This run uses the IHP SG13G2 PDK with a modified .lib file. The gates' delay, capacitance and power values were changed, so the results differ from those of the original IHP SG13G2. The other PDK files (.lef, .gds, wire RC) are unchanged.

## config.mk

```make
export PLATFORM = ihp-sg13g2
export DESIGN_NAME = hnoc_port_arbiter
export DESIGN_NICKNAME = d
export VERILOG_FILES = /design/src/rtl/hnoc_port_arbiter.sv
export SDC_FILE = /design/constraint.sdc
export NUM_CORES = 1
export LEC_CHECK = 0
export BUFFER_PORTS_ARGS = -buffer_cell sg13g2_buf_2
export CORE_MARGIN = 17
export CORE_UTILIZATION = 55
export CTS_BUF_LIST = sg13g2_buf_4 sg13g2_buf_8 sg13g2_buf_16
export CTS_CLUSTER_DIAMETER = 200
export CTS_CLUSTER_SIZE = 4
export DETAILED_ROUTE_END_ITERATION = 6
export LIB_FILES = /design/modified/sg13g2_stdcell_typ_1p20V_25C.lib
export PLACE_DENSITY = 0.88
export SYNTH_ARGS = -nofsm -noshare
export SYNTH_HDL_FRONTEND = slang
export SYNTH_SLANG_ARGS = --single-unit
```

## constraint.sdc

```tcl
create_clock -name i_clk -period 5.8 [get_ports i_clk]
set_input_delay 1.16 -clock i_clk [delete_from_list [all_inputs] [get_ports i_clk]]
set_output_delay 1.16 -clock i_clk [all_outputs]
set_load 0.03 [all_outputs]
```

## src/rtl/hnoc_port_arbiter.sv

```systemverilog
// HNoC output-port arbiter: destination-range filter, round-robin with burst hold,
// one-entry registered output stage. Define HNOC_ARB_STATS_EN to add grant/stall counters.
module hnoc_port_arbiter #(
  parameter int unsigned DataWidth = 32,
  parameter int unsigned NumReq    = 4,
  parameter int unsigned AddrWidth = 4,
  parameter int unsigned DestMin   = 0,
  parameter int unsigned DestMax   = 15,
  parameter int unsigned MaxBurst  = 4
) (
  input  logic                        i_clk,
  input  logic                        i_reset,
  input  logic [NumReq*DataWidth-1:0] i_req_data,
  input  logic [NumReq-1:0]           i_req_data_valid,
  output logic [NumReq-1:0]           o_req_data_ready,
  output logic [DataWidth-1:0]        o_data,
  output logic                        o_data_valid,
  input  logic                        i_data_ready,
  output logic [NumReq-1:0]           o_grant
`ifdef HNOC_ARB_STATS_EN
  ,
  output logic [NumReq*16-1:0]        o_grant_count,
  output logic [15:0]                 o_stall_count
`endif
);

  localparam int unsigned PtrW   = (NumReq > 1) ? $clog2(NumReq) : 1;
  localparam int unsigned BurstW = 4;

  localparam logic [AddrWidth:0]  DestMinW = (AddrWidth+1)'(DestMin);
  localparam logic [AddrWidth:0]  DestMaxW = (AddrWidth+1)'(DestMax);
  localparam logic [AddrWidth:0]  AddrOne  = (AddrWidth+1)'(1);
  localparam logic [BurstW-1:0]   BurstLim = BurstW'(MaxBurst);
  localparam logic [BurstW-1:0]   BurstOne = BurstW'(1);
  localparam logic [PtrW-1:0]     PtrOne   = PtrW'(1);

  typedef enum logic {
    ST_EMPTY = 1'b0,
    ST_FULL  = 1'b1
  } state_e;

  state_e               state_q, state_d;
  logic [DataWidth-1:0] data_q,  data_d;
  logic [NumReq-1:0]    grant_q, grant_d;
  logic [PtrW-1:0]      ptr_q,   ptr_d;
  logic [PtrW-1:0]      last_q,  last_d;
  logic [BurstW-1:0]    burst_q, burst_d;

  logic [NumReq-1:0]    eligible;
  logic [NumReq-1:0]    ready;
  logic [AddrWidth:0]   dest_x;
  logic [PtrW-1:0]      sel;
  logic                 found;
  int unsigned          idx;
  logic                 ld;

`ifdef HNOC_ARB_STATS_EN
  logic [15:0] gcnt_q [NumReq];
  logic [15:0] gcnt_d [NumReq];
  logic [15:0] stall_q, stall_d;
`endif

  // Lower bound tested as dest+1 > DestMin so DestMin=0 is not a constant compare.
  always_comb begin
    eligible = '0;
    dest_x   = '0;
    for (int unsigned k = 0; k < NumReq; k++) begin
      dest_x      = {1'b0, i_req_data[k*DataWidth + (DataWidth-AddrWidth) +: AddrWidth]};
      eligible[k] = i_req_data_valid[k] &&
                    ((dest_x + AddrOne) > DestMinW) &&
                    (dest_x <= DestMaxW);
    end
  end

  // Burst hold on the previous winner first, else rotate from the pointer; a sole
  // eligible requester is always found by the rotating search.
  always_comb begin
    sel   = '0;
    found = 1'b0;
    idx   = 0;
    if (eligible[last_q] && (burst_q < BurstLim)) begin
      sel   = last_q;
      found = 1'b1;
    end
    for (int unsigned i = 0; i < NumReq; i++) begin
      idx = (32'(ptr_q) + i) % NumReq;
      if (!found && eligible[idx]) begin
        sel   = PtrW'(idx);
        found = 1'b1;
      end
    end
  end

  always_comb begin
    ld    = i_reset && (|eligible) && ((state_q == ST_EMPTY) || i_data_ready);
    ready = '0;
    if (ld) begin
      ready[sel] = 1'b1;
    end
  end

  always_comb begin
    state_d = state_q;
    data_d  = data_q;
    grant_d = grant_q;
    ptr_d   = ptr_q;
    last_d  = last_q;
    burst_d = burst_q;
    if (ld) begin
      state_d = ST_FULL;
      data_d  = i_req_data[32'(sel)*DataWidth +: DataWidth];
      grant_d = ready;
      ptr_d   = (32'(sel) == NumReq - 1) ? '0 : sel + PtrOne;
      last_d  = sel;
      if (sel != last_q) begin
        burst_d = BurstOne;
      end else if (burst_q != '1) begin
        burst_d = burst_q + BurstOne;
      end
    end else if ((state_q == ST_FULL) && i_data_ready) begin
      state_d = ST_EMPTY;
      grant_d = '0;
    end
  end

`ifdef HNOC_ARB_STATS_EN
  always_comb begin
    for (int unsigned k = 0; k < NumReq; k++) begin
      gcnt_d[k] = gcnt_q[k];
      if (ld && (32'(sel) == k) && (gcnt_q[k] != 16'hFFFF)) begin
        gcnt_d[k] = gcnt_q[k] + 16'd1;
      end
    end
    stall_d = stall_q;
    if ((state_q == ST_FULL) && !i_data_ready && (stall_q != 16'hFFFF)) begin
      stall_d = stall_q + 16'd1;
    end
  end
`endif

  always_ff @(posedge i_clk) begin
    if (!i_reset) begin
      state_q <= ST_EMPTY;
      data_q  <= '0;
      grant_q <= '0;
      ptr_q   <= '0;
      last_q  <= '0;
      burst_q <= '0;
`ifdef HNOC_ARB_STATS_EN
      for (int unsigned k = 0; k < NumReq; k++) begin
        gcnt_q[k] <= '0;
      end
      stall_q <= '0;
`endif
    end else begin
      state_q <= state_d;
      data_q  <= data_d;
      grant_q <= grant_d;
      ptr_q   <= ptr_d;
      last_q  <= last_d;
      burst_q <= burst_d;
`ifdef HNOC_ARB_STATS_EN
      for (int unsigned k = 0; k < NumReq; k++) begin
        gcnt_q[k] <= gcnt_d[k];
      end
      stall_q <= stall_d;
`endif
    end
  end

  assign o_req_data_ready = ready;
  assign o_data           = data_q;
  assign o_data_valid     = (state_q == ST_FULL);
  assign o_grant          = grant_q;

`ifdef HNOC_ARB_STATS_EN
  always_comb begin
    o_grant_count = '0;
    for (int unsigned k = 0; k < NumReq; k++) begin
      o_grant_count[k*16 +: 16] = gcnt_q[k];
    end
  end
  assign o_stall_count = stall_q;
`endif

endmodule

```

## ihp-sg13g2_excerpts/config.mk

```make
# Some lines of ihp-sg13g2/config.mk
# The design's config.mk overrides what is set with ?=.
export DONT_USE_CELLS += \
sg13g2_lgcp_1 \
sg13g2_sighold \
sg13g2_slgcp_1 \
sg13g2_dfrbp_2
export IO_PLACER_V ?= Metal2
export IO_PLACER_H ?= Metal3
export MIN_ROUTING_LAYER    ?= Metal2
export MAX_ROUTING_LAYER    ?= Metal5
```

## ihp-sg13g2_excerpts/tech.lef

```lef
# Some lines of ihp-sg13g2/lef/sg13g2_tech.lef
LAYER Metal1
  TYPE ROUTING ;
  DIRECTION HORIZONTAL ;
  PITCH 0.42 ;
  WIDTH 0.16 ;
END Metal1
LAYER Metal2
  TYPE ROUTING ;
  DIRECTION VERTICAL ;
  PITCH 0.48 ;
  WIDTH 0.20 ;
END Metal2
LAYER Metal3
  TYPE ROUTING ;
  DIRECTION HORIZONTAL ;
  PITCH 0.42 ;
  WIDTH 0.20 ;
END Metal3
LAYER Metal4
  TYPE ROUTING ;
  DIRECTION VERTICAL ;
  PITCH 0.48 ;
  WIDTH 0.20 ;
END Metal4
LAYER Metal5
  TYPE ROUTING ;
  DIRECTION HORIZONTAL ;
  PITCH 0.42 ;
  WIDTH 0.20 ;
END Metal5
# Some lines of ihp-sg13g2/lef/sg13g2_stdcell.lef
SITE CoreSite
  CLASS CORE ;
  SIZE 0.48 BY 3.78 ;
END CoreSite
```

## ihp-sg13g2_excerpts/setRC.tcl

```tcl
# Some lines of ihp-sg13g2/setRC.tcl
# Resistance in kohm and capacitance in pF, per um of wire. Final timing uses extracted values instead.
set_layer_rc -layer Metal2 -resistance 2.53519E-03 -capacitance 1.69121E-04
set_layer_rc -layer Metal3 -resistance 1.54329E-03 -capacitance 1.82832E-04
set_layer_rc -layer Metal4 -resistance 6.31424E-04 -capacitance 1.66454E-04
set_layer_rc -layer Metal5 -resistance 6.84051E-04 -capacitance 8.57431E-05
set_wire_rc -signal -resistance 2.07259E-03 -capacitance 1.73072E-04
set_wire_rc -clock -resistance 2.48603E-03 -capacitance 1.44812E-04
```

## ihp-sg13g2_excerpts/modified/cells.lib

```liberty
/* modified .lib: these are not the original PDK's values */
/* Excerpt of the modified library that the flow read. Cells: for some kinds of gate, the type with
   the most total area after synthesis of the first run. Some cells of the worst setup path after
   layout of the first run are included. Delay tables are given for some arcs of that path, cut to
   the rows and columns near its slews and loads. Further tables are examples, with their first few
   index points only. Other cells, attributes and tables are omitted. */
/* /design/modified/sg13g2_stdcell_typ_1p20V_25C.lib (modified) */
library (sg13g2_stdcell_typ_1p20V_25C) {
  delay_model : table_lookup;
  capacitive_load_unit (1,pf);
  leakage_power_unit : "1pW";
  time_unit : "1ns";
  voltage_unit : "1V";
  nom_voltage : 1.2;
  power_lut_template (POWER_7x7ds1) {
    variable_1 : input_transition_time;
    variable_2 : total_output_net_capacitance;
  }
  lu_table_template (TIMING_DELAY_7x7ds1) {
    variable_1 : input_net_transition;
    variable_2 : total_output_net_capacitance;
  }
  power_lut_template (passive_POWER_7x1ds1) {
    variable_1 : input_transition_time;
  }
  cell (sg13g2_a22oi_1) {
    area : 10.8486;
    cell_leakage_power : 97.2055;
    pin (Y) {
      direction : "output";
      function : "!((A1*A2)+(B1*B2))";
      timing () {
        related_pin : "A1";
        timing_sense : negative_unate;
        timing_type : combinational;
        cell_rise (TIMING_DELAY_7x7ds1) {
          index_1 ("0.0186, 0.0966");
          index_2 ("0.001, 0.0234, 0.039");
          values ( \
            "0.0540753, 0.18555, 0.275741", \
            "0.082028, 0.218856, 0.30942" \
          );
        }
      }
      internal_power () {
        related_pin : "B2";
        rise_power (POWER_7x7ds1) {
          index_1 ("0.0186, 0.0966");
          index_2 ("0.001, 0.0234");
          values ( \
            "0.00414095, 0.00453197", \
            "0.00371719, 0.00417013" \
          );
        }
      }
    }
    pin (A1) {
      direction : "input";
      capacitance : 0.00316568;
    }
    pin (A2) {
      direction : "input";
      capacitance : 0.0031576;
    }
    pin (B1) {
      direction : "input";
      capacitance : 0.00309863;
    }
    pin (B2) {
      direction : "input";
      capacitance : 0.0030757;
    }
  }
  cell (sg13g2_and2_1) {
    area : 9.072;
    cell_leakage_power : 177.517;
    pin (X) {
      direction : "output";
      function : "(A*B)";
    }
    pin (A) {
      direction : "input";
      capacitance : 0.00378841;
    }
    pin (B) {
      direction : "input";
      capacitance : 0.00377882;
    }
  }
  cell (sg13g2_and4_1) {
    area : 14.5152;
    pin (X) {
      direction : "output";
      function : "(A*B*C*D)";
      timing () {
        related_pin : "D";
        timing_sense : positive_unate;
        timing_type : combinational;
        cell_rise (TIMING_DELAY_7x7ds1) {
          index_1 ("0.0186, 0.0966, 0.174");
          index_2 ("0.001, 0.0234, 0.039, 0.0648");
          values ( \
            "0.254198, 0.404977, 0.487836, 0.619572", \
            "0.305067, 0.456543, 0.539171, 0.671165", \
            "0.342428, 0.495808, 0.578416, 0.710481" \
          );
        }
      }
    }
    pin (A) {
      direction : "input";
      capacitance : 0.00353096;
    }
    pin (B) {
      direction : "input";
      capacitance : 0.00371873;
    }
    pin (C) {
      direction : "input";
      capacitance : 0.00371187;
    }
    pin (D) {
      direction : "input";
      capacitance : 0.00372373;
    }
  }
  cell (sg13g2_buf_1) {
    area : 7.2576;
    cell_leakage_power : 110.317;
    pin (X) {
      direction : "output";
      function : "A";
    }
    pin (A) {
      direction : "input";
      capacitance : 0.00244446;
    }
  }
  cell (sg13g2_buf_2) {
    area : 9.072;
    pin (X) {
      direction : "output";
      function : "A";
      timing () {
        related_pin : "A";
        timing_sense : positive_unate;
        timing_type : combinational;
        cell_fall (TIMING_DELAY_7x7ds1) {
          index_1 ("0.0186, 0.0966");
          index_2 ("0.001, 0.0468");
          values ( \
            "0.111717, 0.224299", \
            "0.178112, 0.293073" \
          );
        }
      }
    }
    pin (A) {
      direction : "input";
      capacitance : 0.0028288;
    }
  }
  cell (sg13g2_dfrbpq_1) {
    area : 48.9888;
    cell_leakage_power : 382.887;
    pin (Q) {
      direction : "output";
      function : "IQ";
      timing () {
        related_pin : "CLK";
        timing_sense : non_unate;
        timing_type : rising_edge;
        cell_rise (TIMING_DELAY_7x7ds1) {
          index_1 ("0.0186, 0.0966, 0.174");
          index_2 ("0.001, 0.0234");
          values ( \
            "0.187574, 0.265867", \
            "0.23266, 0.311642", \
            "0.263462, 0.3423" \
          );
        }
      }
    }
    pin (CLK) {
      direction : "input";
      capacitance : 0.00312974;
      internal_power () {
        rise_power (passive_POWER_7x1ds1) {
          index_1 ("0.0186, 0.0966, 0.174");
          values ( \
            "0.0132562, 0.0127926, 0.0128243" \
          );
        }
      }
    }
    pin (D) {
      direction : "input";
      capacitance : 0.00160417;
    }
    pin (RESET_B) {
      direction : "input";
      capacitance : 0.00574793;
    }
    ff (IQ,IQN) {
      clear : "RESET_B'";
      clocked_on : "CLK";
      next_state : "D";
    }
  }
  cell (sg13g2_inv_1) {
    area : 5.4432;
    cell_leakage_power : 70.5636;
    pin (Y) {
      direction : "output";
      function : "!(A)";
      timing () {
        related_pin : "A";
        timing_sense : negative_unate;
        timing_type : combinational;
        cell_fall (TIMING_DELAY_7x7ds1) {
          index_1 ("0.0186, 0.0966");
          index_2 ("0.001, 0.0234");
          values ( \
            "0.0230652, 0.0836919", \
            "0.0460337, 0.136706" \
          );
        }
      }
    }
    pin (A) {
      direction : "input";
      capacitance : 0.00295347;
    }
  }
  cell (sg13g2_mux2_1) {
    area : 18.144;
    cell_leakage_power : 169.974;
    pin (X) {
      direction : "output";
      function : "(!S*A0)+(S*A1)";
      timing () {
        related_pin : "A0";
        timing_sense : positive_unate;
        timing_type : combinational;
        cell_rise (TIMING_DELAY_7x7ds1) {
          index_1 ("0.0186, 0.0966, 0.174");
          index_2 ("0.001, 0.0234, 0.039");
          values ( \
            "0.0816506, 0.154637, 0.200513", \
            "0.118354, 0.191684, 0.23766", \
            "0.14333, 0.217583, 0.263707" \
          );
        }
      }
    }
    pin (A0) {
      direction : "input";
      capacitance : 0.00325324;
    }
    pin (A1) {
      direction : "input";
      capacitance : 0.00337499;
    }
    pin (S) {
      direction : "input";
      capacitance : 0.00590886;
    }
  }
  cell (sg13g2_nand4_1) {
    area : 10.8864;
    cell_leakage_power : 97.9818;
    pin (Y) {
      direction : "output";
      function : "!(A*B*C*D)";
      timing () {
        related_pin : "A";
        timing_sense : negative_unate;
        timing_type : combinational;
        cell_rise (TIMING_DELAY_7x7ds1) {
          index_1 ("0.0186, 0.0966, 0.174");
          index_2 ("0.001, 0.0234");
          values ( \
            "0.0286171, 0.09529", \
            "0.0551516, 0.140698", \
            "0.0683252, 0.176908" \
          );
        }
      }
    }
    pin (A) {
      direction : "input";
      capacitance : 0.00284232;
    }
    pin (B) {
      direction : "input";
      capacitance : 0.00298024;
    }
    pin (C) {
      direction : "input";
      capacitance : 0.00299878;
    }
    pin (D) {
      direction : "input";
      capacitance : 0.00296935;
    }
  }
  cell (sg13g2_nor2_1) {
    area : 7.2576;
    cell_leakage_power : 94.5328;
    pin (Y) {
      direction : "output";
      function : "!(A+B)";
      timing () {
        related_pin : "B";
        timing_sense : negative_unate;
        timing_type : combinational;
        cell_fall (TIMING_DELAY_7x7ds1) {
          index_1 ("0.0966, 0.174, 0.3294, 0.6408");
          index_2 ("0.001, 0.0234");
          values ( \
            "0.0431965, 0.119781", \
            "0.0545436, 0.154157", \
            "0.0688692, 0.205559", \
            "0.0873237, 0.280785" \
          );
        }
      }
    }
    pin (A) {
      direction : "input";
      capacitance : 0.00410492;
    }
    pin (B) {
      direction : "input";
      capacitance : 0.00394073;
    }
  }
  cell (sg13g2_o21ai_1) {
    area : 9.072;
    cell_leakage_power : 102.578;
    pin (Y) {
      direction : "output";
      function : "!((A1+A2)*B1)";
      timing () {
        related_pin : "A2";
        timing_sense : negative_unate;
        timing_type : combinational;
        cell_rise (TIMING_DELAY_7x7ds1) {
          index_1 ("0.0186, 0.0966, 0.174, 0.3294");
          index_2 ("0.0234, 0.039");
          values ( \
            "0.25531, 0.382008", \
            "0.297351, 0.424465", \
            "0.338418, 0.466049", \
            "0.414761, 0.549913" \
          );
        }
      }
      internal_power () {
        related_pin : "B1";
        rise_power (POWER_7x7ds1) {
          index_1 ("0.0186, 0.0966, 0.174");
          index_2 ("0.001, 0.0234, 0.039");
          values ( \
            "0.00215767, 0.00281199, 0.00280227", \
            "0.00196227, 0.00251127, 0.00256092", \
            "0.00215119, 0.00232698, 0.0025007" \
          );
        }
      }
    }
    pin (A1) {
      direction : "input";
      capacitance : 0.00364127;
    }
    pin (A2) {
      direction : "input";
      capacitance : 0.00360785;
    }
    pin (B1) {
      direction : "input";
      capacitance : 0.0034664;
    }
  }
  cell (sg13g2_or2_1) {
    area : 9.072;
    pin (X) {
      direction : "output";
      function : "(A+B)";
      timing () {
        related_pin : "A";
        timing_sense : positive_unate;
        timing_type : combinational;
        cell_rise (TIMING_DELAY_7x7ds1) {
          index_1 ("0.0186, 0.0966, 0.174");
          index_2 ("0.001, 0.0234, 0.039");
          values ( \
            "0.0901867, 0.195746, 0.265238", \
            "0.149649, 0.256045, 0.325622", \
            "0.187995, 0.295782, 0.365294" \
          );
        }
      }
    }
    pin (A) {
      direction : "input";
      capacitance : 0.00264156;
    }
    pin (B) {
      direction : "input";
      capacitance : 0.00245792;
    }
  }
  cell (sg13g2_or3_1) {
    area : 12.7008;
    cell_leakage_power : 132.896;
    pin (X) {
      direction : "output";
      function : "(A+B+C)";
    }
    pin (A) {
      direction : "input";
      capacitance : 0.00277583;
    }
    pin (B) {
      direction : "input";
      capacitance : 0.00270456;
    }
    pin (C) {
      direction : "input";
      capacitance : 0.0025713;
    }
  }
  cell (sg13g2_tiehi) {
    area : 7.2576;
    cell_leakage_power : 51.6788;
    pin (L_HI) {
      direction : "output";
      function : "1";
    }
  }
  cell (sg13g2_xnor2_1) {
    area : 14.5152;
    cell_leakage_power : 175.29;
    pin (Y) {
      direction : "output";
      function : "!(A^B)";
      timing () {
        related_pin : "A";
        timing_sense : non_unate;
        timing_type : combinational;
        cell_rise (TIMING_DELAY_7x7ds1) {
          index_1 ("0.0186, 0.0966");
          index_2 ("0.001, 0.0234, 0.039");
          values ( \
            "0.0641874, 0.21997, 0.326089", \
            "0.0966866, 0.257928, 0.364477" \
          );
        }
      }
    }
    pin (A) {
      direction : "input";
      capacitance : 0.00590288;
    }
    pin (B) {
      direction : "input";
      capacitance : 0.00534273;
    }
  }
}
```

# results with the modified .lib
== Word level (Yosys, flattened, before mapping) ==
Cells that the tools add are included.

* $add $sub $neg: 9
* $lt $le $gt $ge: 12
* Equal/unequal tests: 3
* Shifts and indexed selects: 1
* Mux-type cells: 29
* Bitwise gates (word level): 1
* Reduce and logical (&&, ||, !) cells: 22

{| class="wikitable"
|+ Operator list
! kind !! count
|-
| 128-bit by 8-bit indexed part select with 32-bit output || 1
|-
| 4-bit by 1-bit adder with 5-bit output (second input constant) || 4
|-
| 5-bit by 1-bit greater-than comparator with 1-bit output (second input constant) || 4
|-
| 4-bit two-way mux || 5
|-
| 2-bit by 3-bit < comparator with 1-bit output (second input constant) || 6
|-
| 1-bit logical AND || 13
|-
| 1-bit two-way mux || 12
|-
| 2-bit two-way mux || 6
|-
| 1-bit binary-select mux with 2-bit select || 5
|-
| 2-bit by 1-bit adder with 2-bit output (second input constant) || 2
|-
| 2-bit adder (second input constant) || 2
|-
| 4-bit by 1-bit adder with 4-bit output (second input constant) || 1
|-
| 1-bit logical NOT || 4
|-
| 4-bit by 3-bit < comparator with 1-bit output (second input constant) || 1
|-
| 4-bit != test (second input constant) || 1
|-
| 2-bit nonzero test || 2
|-
| 4-bit OR reduction || 1
|-
| 1-bit demux with 2-bit select || 1
|-
| 2-bit == test (second input constant) || 1
|-
| 2-bit by 1-bit greater-or-equal comparator with 1-bit output (second input constant) || 1
|-
| 2-bit != test || 1
|-
| 2-bit AND reduction || 1
|-
| 1-bit logical OR || 1
|-
| 1-bit NOT || 1
|}

* Register bits: 45
* Input port bits: 135
* Output and inout bits: 41
* Logic and storage cells: 83

== Longest topological paths before layout ==
Gate-level depths: netlist of the first run.

* Word-level depth: 25
* Depth in mapped cells: 10
* Mapped depth without buffers: 6

== Worst setup path after synthesis of the first run ==
No wires, ideal clock.

* Path kind: in2out
* Start point: input port i_req_data_valid[1]
* End point: output port o_req_data_ready[1]
* Arrival: 2860 ps
* Required time: 4640 ps
* Slack: 1780 ps
* Stages: 9
* Buffers on the path: 4
* Cell sequence: or2_1 -> and4_1 -> buf_2 -> nor2_1 -> o21ai_1 -> buf_2 -> buf_8 -> buf_16 -> and2_1

* Longest elaborated chain between the ends: 22
* Elaborated cells between the ends (all ways): 38
* Classes of those cells: order compare: 2; mux: 22; reduce/logical: 14

{| class="wikitable"
|+ RTL lines
! item !! line !! RTL
|-
| start: declaration || 14 || <nowiki>input logic [NumReq-1:0] i_req_data_valid,</nowiki>
|-
| 1-bit logical AND (*) || 69 || <nowiki>eligible[k] = i_req_data_valid[k] &&</nowiki>
|-
| 1-bit binary-select mux with 2-bit select || 81 || <nowiki>if (eligible[last_q] && (burst_q < BurstLim)) begin</nowiki>
|-
| 1-bit two-way mux (not written as such) || 81 ||
|-
| 1-bit logical AND || 81 ||
|-
| 1-bit two-way mux || 81 ||
|-
| 1-bit logical NOT || 87 || <nowiki>if (!found && eligible[idx]) begin</nowiki>
|-
| 1-bit logical AND || 87 ||
|-
| 1-bit two-way mux || 87 ||
|-
| [... 6 more ...] || - ||
|-
| 1-bit logical NOT || 87 ||
|-
| 1-bit logical AND || 87 ||
|-
| 2-bit two-way mux || 87 ||
|-
| 2-bit by 3-bit < comparator with 1-bit output (not written as such) / 2-bit by 1-bit greater-or-equal comparator with 1-bit output (equally long branches) || 98 || <nowiki>ready[sel] = 1'b1;</nowiki>
|-
| 1-bit logical AND (not written as such) || 98 ||
|-
| 1-bit two-way mux (not written as such) || 98 ||
|-
| 1-bit demux with 2-bit select || 98 ||
|-
| 4-bit two-way mux (*) || 97 || <nowiki>if (ld) begin</nowiki>
|-
| end: declaration || 15 || <nowiki>output logic [NumReq-1:0] o_req_data_ready,</nowiki>
|}

Every way passes the cells marked *; elsewhere a longest branch is shown, timed or not. The select of a mux whose other input is x is not followed.

== Worst setup path in the final report of the first run ==
* Start point: input port i_req_data_valid[1]
* End point: output port o_req_data_ready[0]

Same word-level chain as after synthesis.

== Use of the excerpt's cells after synthesis of the first run ==
{| class="wikitable"
|+ Instances and area
! cell !! count !! area of all instances (um^2)
|-
| dfrbpq_1 || 45 || 2204.5
|-
| a22oi_1 || 65 || 705.2
|-
| o21ai_1 || 70 || 635.0
|-
| mux2_1 || 34 || 616.9
|-
| inv_1 || 102 || 555.2
|-
| nand4_1 || 33 || 359.3
|-
| buf_1 || 34 || 246.8
|-
| buf_2 || 9 || 81.6
|-
| nor2_1 || 11 || 79.8
|-
| and2_1 || 5 || 45.4
|-
| xnor2_1 || 2 || 29.0
|-
| or3_1 || 2 || 25.4
|-
| or2_1 || 2 || 18.1
|-
| and4_1 || 1 || 14.5
|-
| tiehi || 1 || 7.3
|-
| other types (17) || 130 || 1375.3
|-
| total || 546 || 6999.3
|}

== Worst setup path after layout of the first run, arc by arc ==
Extracted parasitics: loads include the wires, and delays are computed at the effective capacitance, not at the whole load.

* Path kind: in2out
* Arrival at the input port: 1.1600 ns

{| class="wikitable"
|+ Arcs
! cell !! timing arc !! edges !! input wire delay (ns) !! slew at the input (ns) !! fanout !! output load (pF) !! cell delay (ns)
|-
| buf_2 || A -> X || rise -> rise || 0.0000 || 0.0001 || 6 || 0.0291 || 0.1645
|-
| or2_1 || A -> X || rise -> rise || 0.0004 || 0.1243 || 2 || 0.0105 || 0.2088
|-
| and4_1 || D -> X || rise -> rise || 0.0001 || 0.0857 || 6 || 0.0279 || 0.4730
|-
| nor2_1 || B -> Y || rise -> fall || 0.0003 || 0.2401 || 3 || 0.0132 || 0.1233
|-
| o21ai_1 || A2 -> Y || fall -> rise || 0.0001 || 0.1384 || 6 || 0.0330 || 0.3974
|-
| buf_2 || A -> X || rise -> rise || 0.0003 || 0.4119 || 8 || 0.0444 || 0.4406
|-
| or3_1 || A -> X || rise -> rise || 0.0004 || 0.1949 || 2 || 0.0093 || 0.2631
|-
| inv_1 || A -> Y || rise -> fall || 0.0001 || 0.0825 || 1 || 0.0035 || 0.0515
|-
| buf_2 || A -> X || fall -> fall || 0.0000 || 0.0335 || 1 || 0.0351 || 0.2083
|}

* Arrival: 3.4928 ns
* Required time: 4.6400 ns
* Slack: 1.1472 ns

# results with the modified .lib
==> impl_results.html, run 1 <==
<table>
<tr><th>Metric</th><th>Value</th></tr>
<tr><th colspan="2">Outcome</th></tr>
<tr><td>Outcome</td><td>completed</td></tr>
<tr><th colspan="2">Placement</th></tr>
<tr><td>Half-perimeter wire length of the detailed placement result</td><td>16400 um</td></tr>
<tr><td>Input/output buffers</td><td>175</td></tr>
<tr><td>Routability congestion estimate from global placement</td><td>0.576</td></tr>
<tr><th colspan="2">Synth</th></tr>
<tr><td>Share of the synthesized netlist area taken by xor and xnor gates</td><td>0.00415</td></tr>
<tr><td>Fraction of post-synthesis cell area in the top cell type by area</td><td>0.315</td></tr>
<tr><td>Part of the Yosys area used for sequential elements</td><td>0.315</td></tr>
<tr><td>Cell type contributing the most total cell area after synthesis</td><td>sg13g2_dfrbpq_1</td></tr>
<tr><td>Mapped Area</td><td>0.00700 mm2</td></tr>
<tr><td>Synth Warn #</td><td>1</td></tr>
<tr><td>Multiplexer share of the synthesized area</td><td>0.0881</td></tr>
<tr><td>Fraction of the mapped netlist area in compound gates</td><td>0.265</td></tr>
<tr><td>Area contributors post-synth</td><td>sg13g2_dfrbpq_1 (31%), sg13g2_a22oi_1 (10%), sg13g2_o21ai_1 (9.1%)</td></tr>
<tr><td>Number of instances in the synthesized netlist</td><td>546</td></tr>
<tr><td>Register bit count reported by yosys</td><td>45</td></tr>
<tr><td>Most instantiated flip-flop cell in the synthesis netlist</td><td>sg13g2_dfrbpq_1</td></tr>
<tr><td>Number of distinct library cells after synthesis</td><td>32</td></tr>
<tr><td>Leading cell type by number of instances after synthesis</td><td>sg13g2_inv_1</td></tr>
<tr><td>Dominant combinational cell family by area after synthesis</td><td>compound AO/OA/AOI/OAI gates</td></tr>
<tr><td>Leading post-synthesis cells by instance count</td><td>sg13g2_inv_1 (102), sg13g2_o21ai_1 (70), sg13g2_a22oi_1 (65), sg13g2_a21oi_1 (46), sg13g2_dfrbpq_1 (45)</td></tr>
<tr><td>Area share of and/or/nand/nor cells after synthesis</td><td>0.162</td></tr>
<tr><td>Post-Syn Area per Cell</td><td>12.8 um2</td></tr>
<tr><th colspan="2">GRT</th></tr>
<tr><td>Aggregate global-route resource usage</td><td>0.122</td></tr>
<tr><td>Vias in the first global route</td><td>4571</td></tr>
<tr><td>Maximum number of pins on one net before global-route repair</td><td>9</td></tr>
<tr><td>Number of antenna violations at the first check in global routing</td><td>0</td></tr>
<tr><td>First-pass GRT wire length</td><td>30000 um</td></tr>
<tr><td>Leftover overflow at the end of global routing</td><td>0</td></tr>
<tr><th colspan="2">CTS</th></tr>
<tr><td>Clock tree from TritonCTS</td><td>done</td></tr>
<tr><td>Cell at the root of the clock tree</td><td>sg13g2_buf_4</td></tr>
<tr><td>Setup repair bufs after CTS</td><td>0</td></tr>
<tr><td>Post-cts gate resize count</td><td>0</td></tr>
<tr><td>Number of buffers created by CTS</td><td>9</td></tr>
<tr><td>Clk sink count</td><td>45</td></tr>
<tr><td>Insertion delay of the later-clocked pin in the worst-skew pair</td><td>510 ps</td></tr>
<tr><td>Clk slew on worst S/H paths</td><td>110 ps</td></tr>
<tr><td>CTS max path bufs</td><td>2</td></tr>
<tr><td>H-tree Lvls</td><td>3</td></tr>
<tr><td>Number of buffers added to fix hold violations after cts</td><td>0</td></tr>
<tr><th colspan="2">Setup path</th></tr>
<tr><td>Reg2Reg Setup Slack</td><td>2320 ps</td></tr>
<tr><td>Worst reg2reg startpoint</td><td>burst_q[3]</td></tr>
<tr><td>Critical Path End Type</td><td>output port</td></tr>
<tr><td>Max Fanout on Critical Path</td><td>8</td></tr>
<tr><td>Type of origin of the critical path</td><td>primary input</td></tr>
<tr><td>Data arrival time at the worst-slack endpoint</td><td>3490 ps</td></tr>
<tr><td>Launch point of the critical path</td><td>i_req_data_valid[1]</td></tr>
<tr><td>Crit Path Category</td><td>in -&gt; out</td></tr>
<tr><td>Required time at the worst-slack endpoint</td><td>4640 ps</td></tr>
<tr><td>Worst reg2reg path depth</td><td>9</td></tr>
<tr><td>Timing endpoint of the critical path</td><td>o_req_data_ready[0]</td></tr>
<tr><td>Terminus of the critical flop-to-flop path</td><td>o_data[30]</td></tr>
<tr><th colspan="2">STA</th></tr>
<tr><td>Clock period minus worst slack</td><td>4650 ps</td></tr>
<tr><td>Total count of max-transition violations in the final report</td><td>0</td></tr>
<tr><td>Achievable Freq</td><td>215 MHz</td></tr>
<tr><td>Worst max-slew margin expressed relative to the limit</td><td>0.791</td></tr>
<tr><td>Final setup skew</td><td>21.1 ps</td></tr>
<tr><td>Setup TNS after final layout</td><td>0 ps</td></tr>
<tr><td>Hold violation total from the final report</td><td>0</td></tr>
<tr><td>Number of failing setup endpoints in the final timing report</td><td>0</td></tr>
<tr><td>Final period utilization</td><td>0.802</td></tr>
<tr><td>Pins over their fanout limit</td><td>0</td></tr>
<tr><td>Worst Max-Slew Pin Slew</td><td>525 ps</td></tr>
<tr><td>RSZ-0062 raised after global routing</td><td>no</td></tr>
<tr><th colspan="2">Route</th></tr>
<tr><td>Vias per std cell</td><td>6.03</td></tr>
<tr><td>Metal4 wire length</td><td>1160 um</td></tr>
<tr><td>Total wirelength of the detailed-routed design</td><td>19800 um</td></tr>
<tr><td>WL Metal3</td><td>8850 um</td></tr>
<tr><td>Number of optimization iterations in the first detailed-route pass</td><td>4</td></tr>
<tr><td>Initial drt markers</td><td>557</td></tr>
<tr><td>Wire length on Metal2</td><td>9740 um</td></tr>
<tr><td>DRT antenna net count</td><td>0</td></tr>
<tr><td>Total via count after detailed routing</td><td>4720</td></tr>
<tr><td>Wirelength per Cell</td><td>25.2 um</td></tr>
<tr><td>Remaining design rule violation count</td><td>0</td></tr>
<tr><th colspan="2">Floorplanning</th></tr>
<tr><td>TAP cells</td><td>0</td></tr>
<tr><td>Die Height</td><td>147 um</td></tr>
<tr><td>Area enclosed by the die boundary</td><td>0.0216 mm2</td></tr>
<tr><td>Num rows</td><td>29</td></tr>
<tr><td>Ports</td><td>176</td></tr>
<tr><td>Effective utilization at floorplan</td><td>0.569</td></tr>
<tr><td>Die X-Extent</td><td>147 um</td></tr>
<tr><td>Placeable core region</td><td>0.0123 mm2</td></tr>
<tr><th colspan="2">Finish</th></tr>
<tr><td>Final #Nets</td><td>917</td></tr>
<tr><td>Fillers</td><td>608</td></tr>
<tr><td>Layout overhead on the synthesized area</td><td>27.3%</td></tr>
<tr><td>Final antenna diode count</td><td>0</td></tr>
<tr><td>Share of final-layout standard cells stronger than drive strength 1</td><td>0.240</td></tr>
<tr><th colspan="2">Hold path</th></tr>
<tr><td>Tightest Hold Check Type</td><td>reg -&gt; reg</td></tr>
<tr><th colspan="2">Power</th></tr>
<tr><td>Post-layout power</td><td>1130 uW</td></tr>
<tr><td>Leakage power summed over all cells</td><td>0.236 uW</td></tr>
<tr><td>Power density over the cells</td><td>127 mW/mm2</td></tr>
<tr><td>Peak ir drop on the vdd network</td><td>2.33 mV</td></tr>
<tr><th colspan="2">Flow run</th></tr>
<tr><td>Max-Cap Viols</td><td>0</td></tr>
</table>
[routing by layer]
| metal | GRT usage | share of wire | vias to the layer above |
|---|---|---|---|
| Metal5 | 0 | 0.00071 | - |
| Metal4 | 0.00171 | 0.059 | 6 |
| Metal3 | 0.191 | 0.45 | 239 |
| Metal2 | 0.309 | 0.49 | 2107 |
| Metal1 | - | - | 2368 |
[layout make-up]
class	instances	area [um2]	area share
tie cells	45	327	0.0366
flip-flops and latches	45	2200	0.247
repair buffers	237	2040	0.229
inverters	103	562	0.0631
clock inverters	3	16.3	0.00183
multi-input cells	341	3630	0.408
clock buffers	9	131	0.0147
[registers in the layout (all words and copies together) (netlist names)]
name	cells
last_q	2
o_grant	4
ptr_q	2
burst_q	4
o_data_valid	1
o_data	32
[through the flow]
stage	instance area (um2)	hold slack [ps]	setup slack, ps	util	cells
floorplan	7320	369	1780	-	590
finish	8910	375	1150	0.724	783
detailed placement	8770	341	1190	0.712	771
CTS	8910	375	1190	0.724	783
global placement	8770	351	1340	0.712	771
global route	8910	398	981	0.724	783
[logic make-up (layout without fill, tap and decap cells)]
logic type             count (synthesis)  count (layout)
buffers and inverters                159             352
XOR/XNOR                               2               2
flip-flops                            45              45
AND/OR/NAND/NOR                      117             117
AO/OA/AOI/OAI                        188             188
multiplexers                          34              34
other                                  1              45
[layout by cell type (no fill, tap or decap), drive strengths merged]
cell type	netlist	routed
buf	56	246
inv	103	106
o21ai	70	70
a22oi	65	65
a21oi	46	46
dfrbpq	45	45
tiehi	1	45
nand3	36	36
mux2	34	34
nand4	33	33
nor2	11	11
nand2	9	9
and2	5	5
nand2b	5	5
a21o	4	4
nor3	4	4
a221oi	3	3
nor4	3	3
and3	2	2
nor2b	2	2
or2	2	2
or3	2	2
xnor2	2	2
and4	1	1
nand3b	1	1
or4	1	1
[worst min path at each step]
| stage | start | endpoint | slack (ps) | cells past startpoint |
|---|---|---|---|---|
| floorplan | ptr_q[0] | ptr_q[0] | 370 | 1 |
| global placement | o_grant[2] | o_grant[2] | 350 | 2 |
| detailed placement | o_grant[3] | o_grant[3] | 340 | 2 |
| CTS | o_grant[3] | o_grant[3] | 380 | 2 |
| global route | o_grant[3] | o_grant[3] | 400 | 2 |
| finish | o_grant[3] | o_grant[3] | 370 | 2 |
[worst max-delay path, cell delays in order]
cell            delay [ps]
sg13g2_buf_2           160
sg13g2_or2_1           210
sg13g2_and4_1          470
sg13g2_nor2_1          120
sg13g2_o21ai_1         400
sg13g2_buf_2           440
sg13g2_or3_1           260
sg13g2_inv_1            50
sg13g2_buf_2           210
[power breakdown]
part / internal, uW / switching (uW)
clock network: 71.2 / 86.4
registers: 571 / 19.9
logic: 187 / 195
total: 830 / 301
Note: power is estimated with default switching activity, not from simulation.
==> inputs of run 2 (changes only) <==
Settings changed: ABC_AREA from default to 1, CORE_UTILIZATION 55 to 50, PLACE_DENSITY 0.88 to 0.82.
Clock period 5.8 ns to 4.8 ns, I/O delays scaled along.
# results with the modified .lib
==> run 2 against run 1 <==
  * Area after synthesis down 7.7%
  * Largest cell class unchanged
  * Highest routed layer unchanged
  * Synthesized cell count down 16%
  * Final cell count down 11%
  * Worst setup slack better by 28 ps
  * Register-to-register slack worse by 710 ps
  * Sequential share of layout area up 1.8 points
  * Combinational power rose to 3.9 times the previous value
  * Clock skew down 13 ps
  * Global-route usage down 1.9 points
  * Clock power up 11%
  * Flip-flop and latch count unchanged
  * Via count down 23%
==> impl_results.html, run 2 <==
<table>
<tr><th>Metric</th><th>Value</th></tr>
<tr><th colspan="2">Outcome</th></tr>
<tr><td>Outcome</td><td>completed</td></tr>
<tr><th colspan="2">Power</th></tr>
<tr><td>Post-layout power</td><td>2550 uW (+130%)</td></tr>
<tr><td>Leakage power summed over all cells</td><td>0.279 uW (+18%)</td></tr>
<tr><td>Power density over the cells</td><td>308 mW/mm2 (+140%)</td></tr>
<tr><td>Peak ir drop on the vdd network</td><td>5.33 mV (+130%)</td></tr>
<tr><th colspan="2">Setup path</th></tr>
<tr><td>Critical Path End Type</td><td>output port</td></tr>
<tr><td>Data arrival time at the worst-slack endpoint</td><td>2670 ps (-820 ps)</td></tr>
<tr><td>Required time at the worst-slack endpoint</td><td>3840 ps (-800 ps)</td></tr>
<tr><td>Type of origin of the critical path</td><td>flip-flop</td></tr>
<tr><td>Crit Path Category</td><td>reg -&gt; out</td></tr>
<tr><td>Max Fanout on Critical Path</td><td>8 (unchanged)</td></tr>
<tr><th colspan="2">STA</th></tr>
<tr><td>Final setup skew</td><td>7.75 ps (-13.4 ps)</td></tr>
<tr><td>Setup TNS after final layout</td><td>0 ps (unchanged)</td></tr>
<tr><td>Clock period minus worst slack</td><td>3630 ps</td></tr>
<tr><td>RSZ-0062 raised after global routing</td><td>no</td></tr>
<tr><td>Achievable Freq</td><td>276 MHz</td></tr>
<tr><td>Number of failing setup endpoints in the final timing report</td><td>0 (unchanged)</td></tr>
<tr><td>Hold violation total from the final report</td><td>0 (unchanged)</td></tr>
<tr><td>Worst max-slew margin expressed relative to the limit</td><td>0.801 (+0.0108)</td></tr>
<tr><td>Total count of max-transition violations in the final report</td><td>0 (unchanged)</td></tr>
<tr><td>Final period utilization</td><td>0.755</td></tr>
<tr><td>Pins over their fanout limit</td><td>0 (unchanged)</td></tr>
<tr><td>Worst Max-Slew Pin Slew</td><td>498 ps (-27.2 ps)</td></tr>
<tr><th colspan="2">Finish</th></tr>
<tr><td>Share of final-layout standard cells stronger than drive strength 1</td><td>0.413 (+0.173)</td></tr>
<tr><td>Final antenna diode count</td><td>0 (unchanged)</td></tr>
<tr><td>Final #Nets</td><td>834 (-9.1%)</td></tr>
<tr><td>Top library cells by usage in the layout, fill and taps aside</td><td>sg13g2_buf_2 (175), sg13g2_a21oi_1 (76), sg13g2_nand2_1 (62)</td></tr>
<tr><td>Number of flip-flops under the largest register name</td><td>32 (unchanged)</td></tr>
<tr><td>Most common library cell in the layout ignoring fill and taps</td><td>sg13g2_buf_2</td></tr>
<tr><td>Non-filler instance count after layout</td><td>700 (-11%)</td></tr>
<tr><td>Fillers</td><td>680 (+12%)</td></tr>
<tr><td>Core utilization of the finished layout</td><td>0.668 (-0.0555)</td></tr>
<tr><td>Post-layout instance area</td><td>0.00830 mm2 (-6.9%)</td></tr>
<tr><td>Layout overhead on the synthesized area</td><td>28.5%</td></tr>
<tr><th colspan="2">Hold path</th></tr>
<tr><td>Tightest Hold Check Type</td><td>reg -&gt; reg</td></tr>
<tr><th colspan="2">Synth</th></tr>
<tr><td>Leading cell type by number of instances after synthesis</td><td>sg13g2_a21oi_1</td></tr>
<tr><td>Number of instances in the synthesized netlist</td><td>458 (-16%)</td></tr>
<tr><td>Number of distinct library cells after synthesis</td><td>27 (-16%)</td></tr>
<tr><td>Register bit count reported by yosys</td><td>45 (unchanged)</td></tr>
<tr><td>Fraction of post-synthesis cell area in the top cell type by area</td><td>0.341 (+0.0262)</td></tr>
<tr><td>Most instantiated flip-flop cell in the synthesis netlist</td><td>sg13g2_dfrbpq_1</td></tr>
<tr><td>Synth Warn #</td><td>1 (unchanged)</td></tr>
<tr><td>Cell type contributing the most total cell area after synthesis</td><td>sg13g2_dfrbpq_1</td></tr>
<tr><td>Post-Syn Area per Cell</td><td>14.1 um2 (+10%)</td></tr>
<tr><td>Area contributors post-synth</td><td>sg13g2_dfrbpq_1 (34%), sg13g2_a21oi_1 (11%), sg13g2_nor2b_1 (8.4%)</td></tr>
<tr><td>Part of the Yosys area used for sequential elements</td><td>0.341 (+0.0262)</td></tr>
<tr><td>Mapped Area</td><td>0.00646 mm2 (-7.7%)</td></tr>
<tr><td>Leading post-synthesis cells by instance count</td><td>sg13g2_a21oi_1 (76), sg13g2_nand2_1 (62), sg13g2_nor2b_1 (60), sg13g2_dfrbpq_1 (45), sg13g2_nor2b_2 (30)</td></tr>
<tr><th colspan="2">Placement</th></tr>
<tr><td>Half-perimeter wire length of the detailed placement result</td><td>14400 um (-12%)</td></tr>
<tr><td>Cells after DPL</td><td>688 (-11%)</td></tr>
<tr><td>Input/output buffers</td><td>175 (unchanged)</td></tr>
<tr><td>Total cell area at the placement stage</td><td>0.00815 mm2 (-7.0%)</td></tr>
<tr><td>Routability congestion estimate from global placement</td><td>0.614 (+6.6%)</td></tr>
<tr><th colspan="2">Floorplanning</th></tr>
<tr><td>Die X-Extent</td><td>148 um (+0.58%)</td></tr>
<tr><td>Area enclosed by the die boundary</td><td>0.0218 mm2 (+1.2%)</td></tr>
<tr><td>Effective utilization at floorplan</td><td>0.520 (-0.0484)</td></tr>
<tr><td>TAP cells</td><td>0 (unchanged)</td></tr>
<tr><td>Ports</td><td>176 (unchanged)</td></tr>
<tr><td>Num rows</td><td>29 (unchanged)</td></tr>
<tr><td>Placeable core region</td><td>0.0124 mm2 (+0.86%)</td></tr>
<tr><td>Die Height</td><td>148 um (+0.58%)</td></tr>
<tr><th colspan="2">Route</th></tr>
<tr><td>Metal4 wire length</td><td>774 um (-33%)</td></tr>
<tr><td>Total wirelength of the detailed-routed design</td><td>16800 um (-15%)</td></tr>
<tr><td>Initial drt markers</td><td>256 (-54%)</td></tr>
<tr><td>Number of optimization iterations in the first detailed-route pass</td><td>4 (unchanged)</td></tr>
<tr><td>Top routing layer in use</td><td>Metal5</td></tr>
<tr><td>Wire length on Metal2</td><td>9170 um (-5.8%)</td></tr>
<tr><td>Total via count after detailed routing</td><td>3656 (-23%)</td></tr>
<tr><td>WL Metal3</td><td>6790 um (-23%)</td></tr>
<tr><td>Vias per std cell</td><td>5.22 (-13%)</td></tr>
<tr><td>DRT antenna net count</td><td>0 (unchanged)</td></tr>
<tr><td>Wirelength per Cell</td><td>24.0 um (-5.1%)</td></tr>
<tr><td>Remaining design rule violation count</td><td>0 (unchanged)</td></tr>
<tr><th colspan="2">CTS</th></tr>
<tr><td>Clk sink count</td><td>45 (unchanged)</td></tr>
<tr><td>Clock tree from TritonCTS</td><td>done</td></tr>
<tr><td>CTS max path bufs</td><td>2 (unchanged)</td></tr>
<tr><td>Cell at the root of the clock tree</td><td>sg13g2_buf_4</td></tr>
<tr><td>Setup repair bufs after CTS</td><td>0 (unchanged)</td></tr>
<tr><td>Post-cts gate resize count</td><td>0 (unchanged)</td></tr>
<tr><td>Number of buffers created by CTS</td><td>9 (unchanged)</td></tr>
<tr><td>Clk slew on worst S/H paths</td><td>90 ps (-20 ps)</td></tr>
<tr><td>H-tree Lvls</td><td>3 (unchanged)</td></tr>
<tr><td>Number of buffers added to fix hold violations after cts</td><td>0 (unchanged)</td></tr>
<tr><td>Insertion delay of the later-clocked pin in the worst-skew pair</td><td>460 ps (-50 ps)</td></tr>
<tr><th colspan="2">GRT</th></tr>
<tr><td>Vias in the first global route</td><td>3813 (-17%)</td></tr>
<tr><td>First-pass GRT wire length</td><td>25400 um (-15%)</td></tr>
<tr><td>Number of antenna violations at the first check in global routing</td><td>0 (unchanged)</td></tr>
<tr><td>Aggregate global-route resource usage</td><td>0.103 (-0.0188)</td></tr>
<tr><td>Maximum number of pins on one net before global-route repair</td><td>9 (unchanged)</td></tr>
<tr><td>Leftover overflow at the end of global routing</td><td>0 (unchanged)</td></tr>
<tr><th colspan="2">Flow run</th></tr>
<tr><td>Max-Cap Viols</td><td>0 (unchanged)</td></tr>
</table>
[run 2: changes by cell type in the layout (fill, tap and decap cells not counted), sizes merged, moves of 9 or more]
cell   delta
a21o      +9
o21ai    -68
buf      -26
nor2b    +88
nand4    -31
inv      -66
a21oi    +52
nand3    -24
nor3     +25
a22oi    -65
mux2     -34
nand2    +73
[run 2: final cells by class]
cell class | count | area [um2] | area share
repair buffers | 211 | 1850 | 0.223
multi-input cells | 350 | 3530 | 0.426
clock buffers | 9 | 131 | 0.0157
inverters | 37 | 240 | 0.0289
tie cells | 45 | 327 | 0.0393
clock inverters | 3 | 16.3 | 0.00197
flip-flops and latches | 45 | 2200 | 0.266
[run 2: cells by family after synthesis]
group                     synth area share
DFF                                  0.341
AOI/OAI and AO/OA                    0.187
and+or+nand+nor                      0.356
other                              0.00112
buffers and inverters                0.111
xor gates and xnor gates           0.00449
[run 2: per-stage QoR]
step / hold slack [ps] / worst slack [ps]
finish: 377 / 1170
detailed placement: 346 / 1390
global placement: 341 / 1460
global route: 396 / 908
floorplan: 350 / 1650
CTS: 379 / 1140
[run 2: worst max-delay path: stages, from the launching register on]
cell and delay (ps):
sg13g2_dfrbpq_1 340, sg13g2_buf_1 360, sg13g2_inv_8 70, sg13g2_buf_1 270, sg13g2_nand2_1 70, sg13g2_nand2_1 80, sg13g2_nand2_2 60, sg13g2_nand2_2 50
sg13g2_inv_2 40, sg13g2_nand2_1 50, sg13g2_nand3_1 80, sg13g2_nand2_2 60, sg13g2_a21oi_2 210, sg13g2_inv_4 80, sg13g2_nor2_1 120, sg13g2_buf_2 280
[run 2: per-layer routing]
layer	vias to the layer above	track usage
Metal1	1960	-
Metal2	1584	0.272
Metal4	2	0.00316
Metal5	-	0
Metal3	110	0.151
[run 2: worst paths after layout]
kind | startpoint | end | depth (start not counted) | slack [ps]
max | ptr_q[0] | o_req_data_ready[2] | 15 | 1170
min | o_data[30] | o_data[30] | 2 | 380
max reg2reg | ptr_q[0] | o_data[19] | 18 | 1610
min reg2reg | o_data[30] | o_data[30] | 2 | 380
[run 2: where the power goes]
group,internal (uW),switching [uW]
Clock,85.6,90.1
Combinational,639,847
Sequential,836,56.9
==> inputs of run 3 (changes only) <==
Clock period 4.8 ns to 3.55 ns, I/O delays scaled along.
# results with the modified .lib
==> run 3 against run 2 <==
  * Count of clock-buffer cells in the layout stayed put
  * Global-route usage is 0.21 points higher
  * Largest cell class unchanged
  * Critical endpoint is now o_req_data_ready[0]
  * Worst setup slack worse by 880 ps
  * Critical path type unchanged
  * Largest power group unchanged
  * Non-clock buffer count stayed put
  * Worst hold slack better by 1.0 ps
==> impl_results.html, run 3 (same netlist as run 2, synthesis figures left out) <==
<table>
<tr><th>Metric</th><th>Value</th></tr>
<tr><th colspan="2">Outcome</th></tr>
<tr><td>Outcome</td><td>completed</td></tr>
<tr><th colspan="2">GRT</th></tr>
<tr><td>First-pass GRT wire length</td><td>25600 um (+0.85%)</td></tr>
<tr><td>Number of antenna violations at the first check in global routing</td><td>0 (unchanged)</td></tr>
<tr><td>Maximum number of pins on one net before global-route repair</td><td>9 (unchanged)</td></tr>
<tr><td>Vias in the first global route</td><td>3757 (-1.5%)</td></tr>
<tr><td>Leftover overflow at the end of global routing</td><td>0 (unchanged)</td></tr>
<tr><td>Aggregate global-route resource usage</td><td>0.105 (+0.00211)</td></tr>
<tr><th colspan="2">Setup path</th></tr>
<tr><td>Buffer and inverter count on the worst path</td><td>4 (-2)</td></tr>
<tr><td>Data arrival time at the worst-slack endpoint</td><td>2540 ps (-130 ps)</td></tr>
<tr><td>Required time at the worst-slack endpoint</td><td>2840 ps (-1000 ps)</td></tr>
<tr><td>Critical path cell sequence</td><td>inv_8, buf_1, nand2_1, nand2_1, nand2_2, nand2_2, inv_2, nand2_1, nand2_1, nand2_2, nand2_2, a21oi_2, nand2_2, nor2_2, buf_2</td></tr>
<tr><td>Largest delay contributor family on the critical path</td><td>simple AND/OR/NAND/NOR gates</td></tr>
<tr><td>Longest individual stage delay on the worst path</td><td>330 ps (-30 ps)</td></tr>
<tr><td>Type of origin of the critical path</td><td>flip-flop</td></tr>
<tr><td>Critical-path cell with the highest stage delay</td><td>sg13g2_dfrbpq_1</td></tr>
<tr><td>CP most frequent cell</td><td>sg13g2_nand2_2</td></tr>
<tr><td>Max Fanout on Critical Path</td><td>8 (unchanged)</td></tr>
<tr><td>Crit Path Category</td><td>reg -&gt; out</td></tr>
<tr><td>Critical Path End Type</td><td>output port</td></tr>
<tr><th colspan="2">Finish</th></tr>
<tr><td>Final #Nets</td><td>834 (unchanged)</td></tr>
<tr><td>Top library cells by usage in the layout, fill and taps aside</td><td>sg13g2_buf_2 (178), sg13g2_a21oi_1 (76), sg13g2_nand2_1 (62)</td></tr>
<tr><td>Post-layout instance area</td><td>0.00831 mm2 (about the same)</td></tr>
<tr><td>Share of final-layout standard cells stronger than drive strength 1</td><td>0.417 (+0.00429)</td></tr>
<tr><td>Area used by multi-input combinational logic</td><td>0.00353 mm2 (unchanged)</td></tr>
<tr><td>Most common library cell in the layout ignoring fill and taps</td><td>sg13g2_buf_2</td></tr>
<tr><td>Number of flip-flops under the largest register name</td><td>32 (unchanged)</td></tr>
<tr><td>Area taken by flip-flops and latches</td><td>0.00220 mm2 (unchanged)</td></tr>
<tr><td>Fillers</td><td>682 (+0.29%)</td></tr>
<tr><td>Core utilization of the finished layout</td><td>0.669 (about the same)</td></tr>
<tr><td>Final antenna diode count</td><td>0 (unchanged)</td></tr>
<tr><td>Layout overhead on the synthesized area</td><td>28.6% (about the same)</td></tr>
<tr><th colspan="2">STA</th></tr>
<tr><td>Pins over their fanout limit</td><td>0 (unchanged)</td></tr>
<tr><td>Worst max-slew margin expressed relative to the limit</td><td>0.802 (about the same)</td></tr>
<tr><td>Worst Max-Slew Pin Slew</td><td>496 ps (-1.83 ps)</td></tr>
<tr><td>Total count of max-transition violations in the final report</td><td>0 (unchanged)</td></tr>
<tr><td>Number of failing setup endpoints in the final timing report</td><td>0 (unchanged)</td></tr>
<tr><td>Hold Worst Slack</td><td>378 ps (+1.01 ps)</td></tr>
<tr><td>RSZ-0062 raised after global routing</td><td>no</td></tr>
<tr><td>Final period utilization</td><td>0.916</td></tr>
<tr><td>Achievable Freq</td><td>307 MHz</td></tr>
<tr><td>Setup TNS after final layout</td><td>0 ps (unchanged)</td></tr>
<tr><td>Clock period minus worst slack</td><td>3250 ps</td></tr>
<tr><td>Hold violation total from the final report</td><td>0 (unchanged)</td></tr>
<tr><td>Final setup skew</td><td>7.53 ps (-0.216 ps)</td></tr>
<tr><th colspan="2">CTS</th></tr>
<tr><td>Insertion delay of the later-clocked pin in the worst-skew pair</td><td>470 ps (about the same)</td></tr>
<tr><td>Clk slew on worst S/H paths</td><td>90 ps (about the same)</td></tr>
<tr><td>CTS max path bufs</td><td>2 (unchanged)</td></tr>
<tr><td>Number of buffers created by CTS</td><td>9 (unchanged)</td></tr>
<tr><td>Post-cts gate resize count</td><td>0 (unchanged)</td></tr>
<tr><td>Number of buffers added to fix hold violations after cts</td><td>0 (unchanged)</td></tr>
<tr><td>Clk sink count</td><td>45 (unchanged)</td></tr>
<tr><td>Setup repair bufs after CTS</td><td>0 (unchanged)</td></tr>
<tr><td>H-tree Lvls</td><td>3 (unchanged)</td></tr>
<tr><td>Clock tree from TritonCTS</td><td>done</td></tr>
<tr><td>Cell at the root of the clock tree</td><td>sg13g2_buf_4</td></tr>
<tr><th colspan="2">Route</th></tr>
<tr><td>DRT antenna net count</td><td>0 (unchanged)</td></tr>
<tr><td>Remaining design rule violation count</td><td>0 (unchanged)</td></tr>
<tr><td>Total via count after detailed routing</td><td>3671 (+0.41%)</td></tr>
<tr><td>Total wirelength of the detailed-routed design</td><td>16900 um (+0.77%)</td></tr>
<tr><td>WL Metal3</td><td>7100 um (+4.5%)</td></tr>
<tr><td>Initial drt markers</td><td>249 (-2.7%)</td></tr>
<tr><td>Metal4 wire length</td><td>514 um (-34%)</td></tr>
<tr><td>Wirelength per Cell</td><td>24.1 um (+0.77%)</td></tr>
<tr><td>Wire length on Metal2</td><td>9280 um (+1.2%)</td></tr>
<tr><td>Vias per std cell</td><td>5.24 (+0.41%)</td></tr>
<tr><td>Number of optimization iterations in the first detailed-route pass</td><td>4 (unchanged)</td></tr>
<tr><th colspan="2">Placement</th></tr>
<tr><td>Routability congestion estimate from global placement</td><td>0.603 (-1.7%)</td></tr>
<tr><td>Total cell area at the placement stage</td><td>0.00816 mm2 (about the same)</td></tr>
<tr><td>Half-perimeter wire length of the detailed placement result</td><td>14300 um (-0.30%)</td></tr>
<tr><td>Input/output buffers</td><td>175 (unchanged)</td></tr>
<tr><th colspan="2">Floorplanning</th></tr>
<tr><td>Placeable core region</td><td>0.0124 mm2 (unchanged)</td></tr>
<tr><td>Ports</td><td>176 (unchanged)</td></tr>
<tr><td>Die X-Extent</td><td>148 um (unchanged)</td></tr>
<tr><td>Effective utilization at floorplan</td><td>0.520 (unchanged)</td></tr>
<tr><td>Area enclosed by the die boundary</td><td>0.0218 mm2 (unchanged)</td></tr>
<tr><td>TAP cells</td><td>0 (unchanged)</td></tr>
<tr><td>Num rows</td><td>29 (unchanged)</td></tr>
<tr><td>Die Height</td><td>148 um (unchanged)</td></tr>
<tr><th colspan="2">Power</th></tr>
<tr><td>Leakage power summed over all cells</td><td>0.274 uW (-1.6%)</td></tr>
<tr><td>Peak ir drop on the vdd network</td><td>4.16 mV (-22%)</td></tr>
<tr><td>Post-layout power</td><td>3450 uW (+35%)</td></tr>
<tr><td>Power density over the cells</td><td>415 mW/mm2 (+35%)</td></tr>
<tr><th colspan="2">Hold path</th></tr>
<tr><td>Tightest Hold Check Type</td><td>reg -&gt; reg</td></tr>
<tr><th colspan="2">Flow run</th></tr>
<tr><td>Max-Cap Viols</td><td>0 (unchanged)</td></tr>
</table>
-- run 3: worst paths after layout --
check                        end  depth (start not counted)        from  slack (ps)
min                   o_grant[1]                          2  o_grant[1]         380
max reg2reg           o_data[15]                         19    ptr_q[0]         720
max          o_req_data_ready[0]                         15    ptr_q[0]         300
min reg2reg           o_grant[1]                          2  o_grant[1]         380
-- run 3: routing by layer --
layer   vias up  track usage  part of all wire
Metal1     1962            -                 -
Metal2     1626        0.277              0.55
Metal3       83        0.156              0.42
Metal4        0      0.00190             0.030
Metal5        -            0                 0
-- run 3: cell type report --
cell class / instances / area share
Multi-Input combinational cell: 350 / 0.426
Inverter: 37 / 0.0288
Clock buffer: 9 / 0.0157
Sequential cell: 45 / 0.265
Clock inverter: 3 / 0.00197
Timing Repair Buffer: 211 / 0.223
Tie cell: 45 / 0.0393
-- run 3: worst reg2reg max path, stage by stage (launching register included) --
cell             delay, ps
sg13g2_dfrbpq_1        330
sg13g2_inv_8            50
sg13g2_buf_1           310
sg13g2_nand2_1         100
sg13g2_nand2_1          80
sg13g2_nand2_2          70
sg13g2_nand2_2          50
sg13g2_inv_2            40
sg13g2_nand2_1          40
sg13g2_nand2_1          70
sg13g2_nand2_2          60
sg13g2_nand2_2          70
sg13g2_a21oi_2         210
sg13g2_inv_4            80
sg13g2_nand2_2         120
sg13g2_buf_2           260
sg13g2_buf_1           460
sg13g2_nor2b_1         110
sg13g2_nor3_1          130
sg13g2_a21oi_1          90
-- run 3: metrics by stage --
step                cells  setup slack, ps
floorplan             502              896
global placement      688              573
detailed placement    688              469
CTS                   700              220
global route          700             62.9
finish                700              297
-- run 3: power by group --
part,switching (uW),internal [uW],total (uW)
registers,78.4,1130,1210
logic,1140,863,2000
clock network,122,116,238
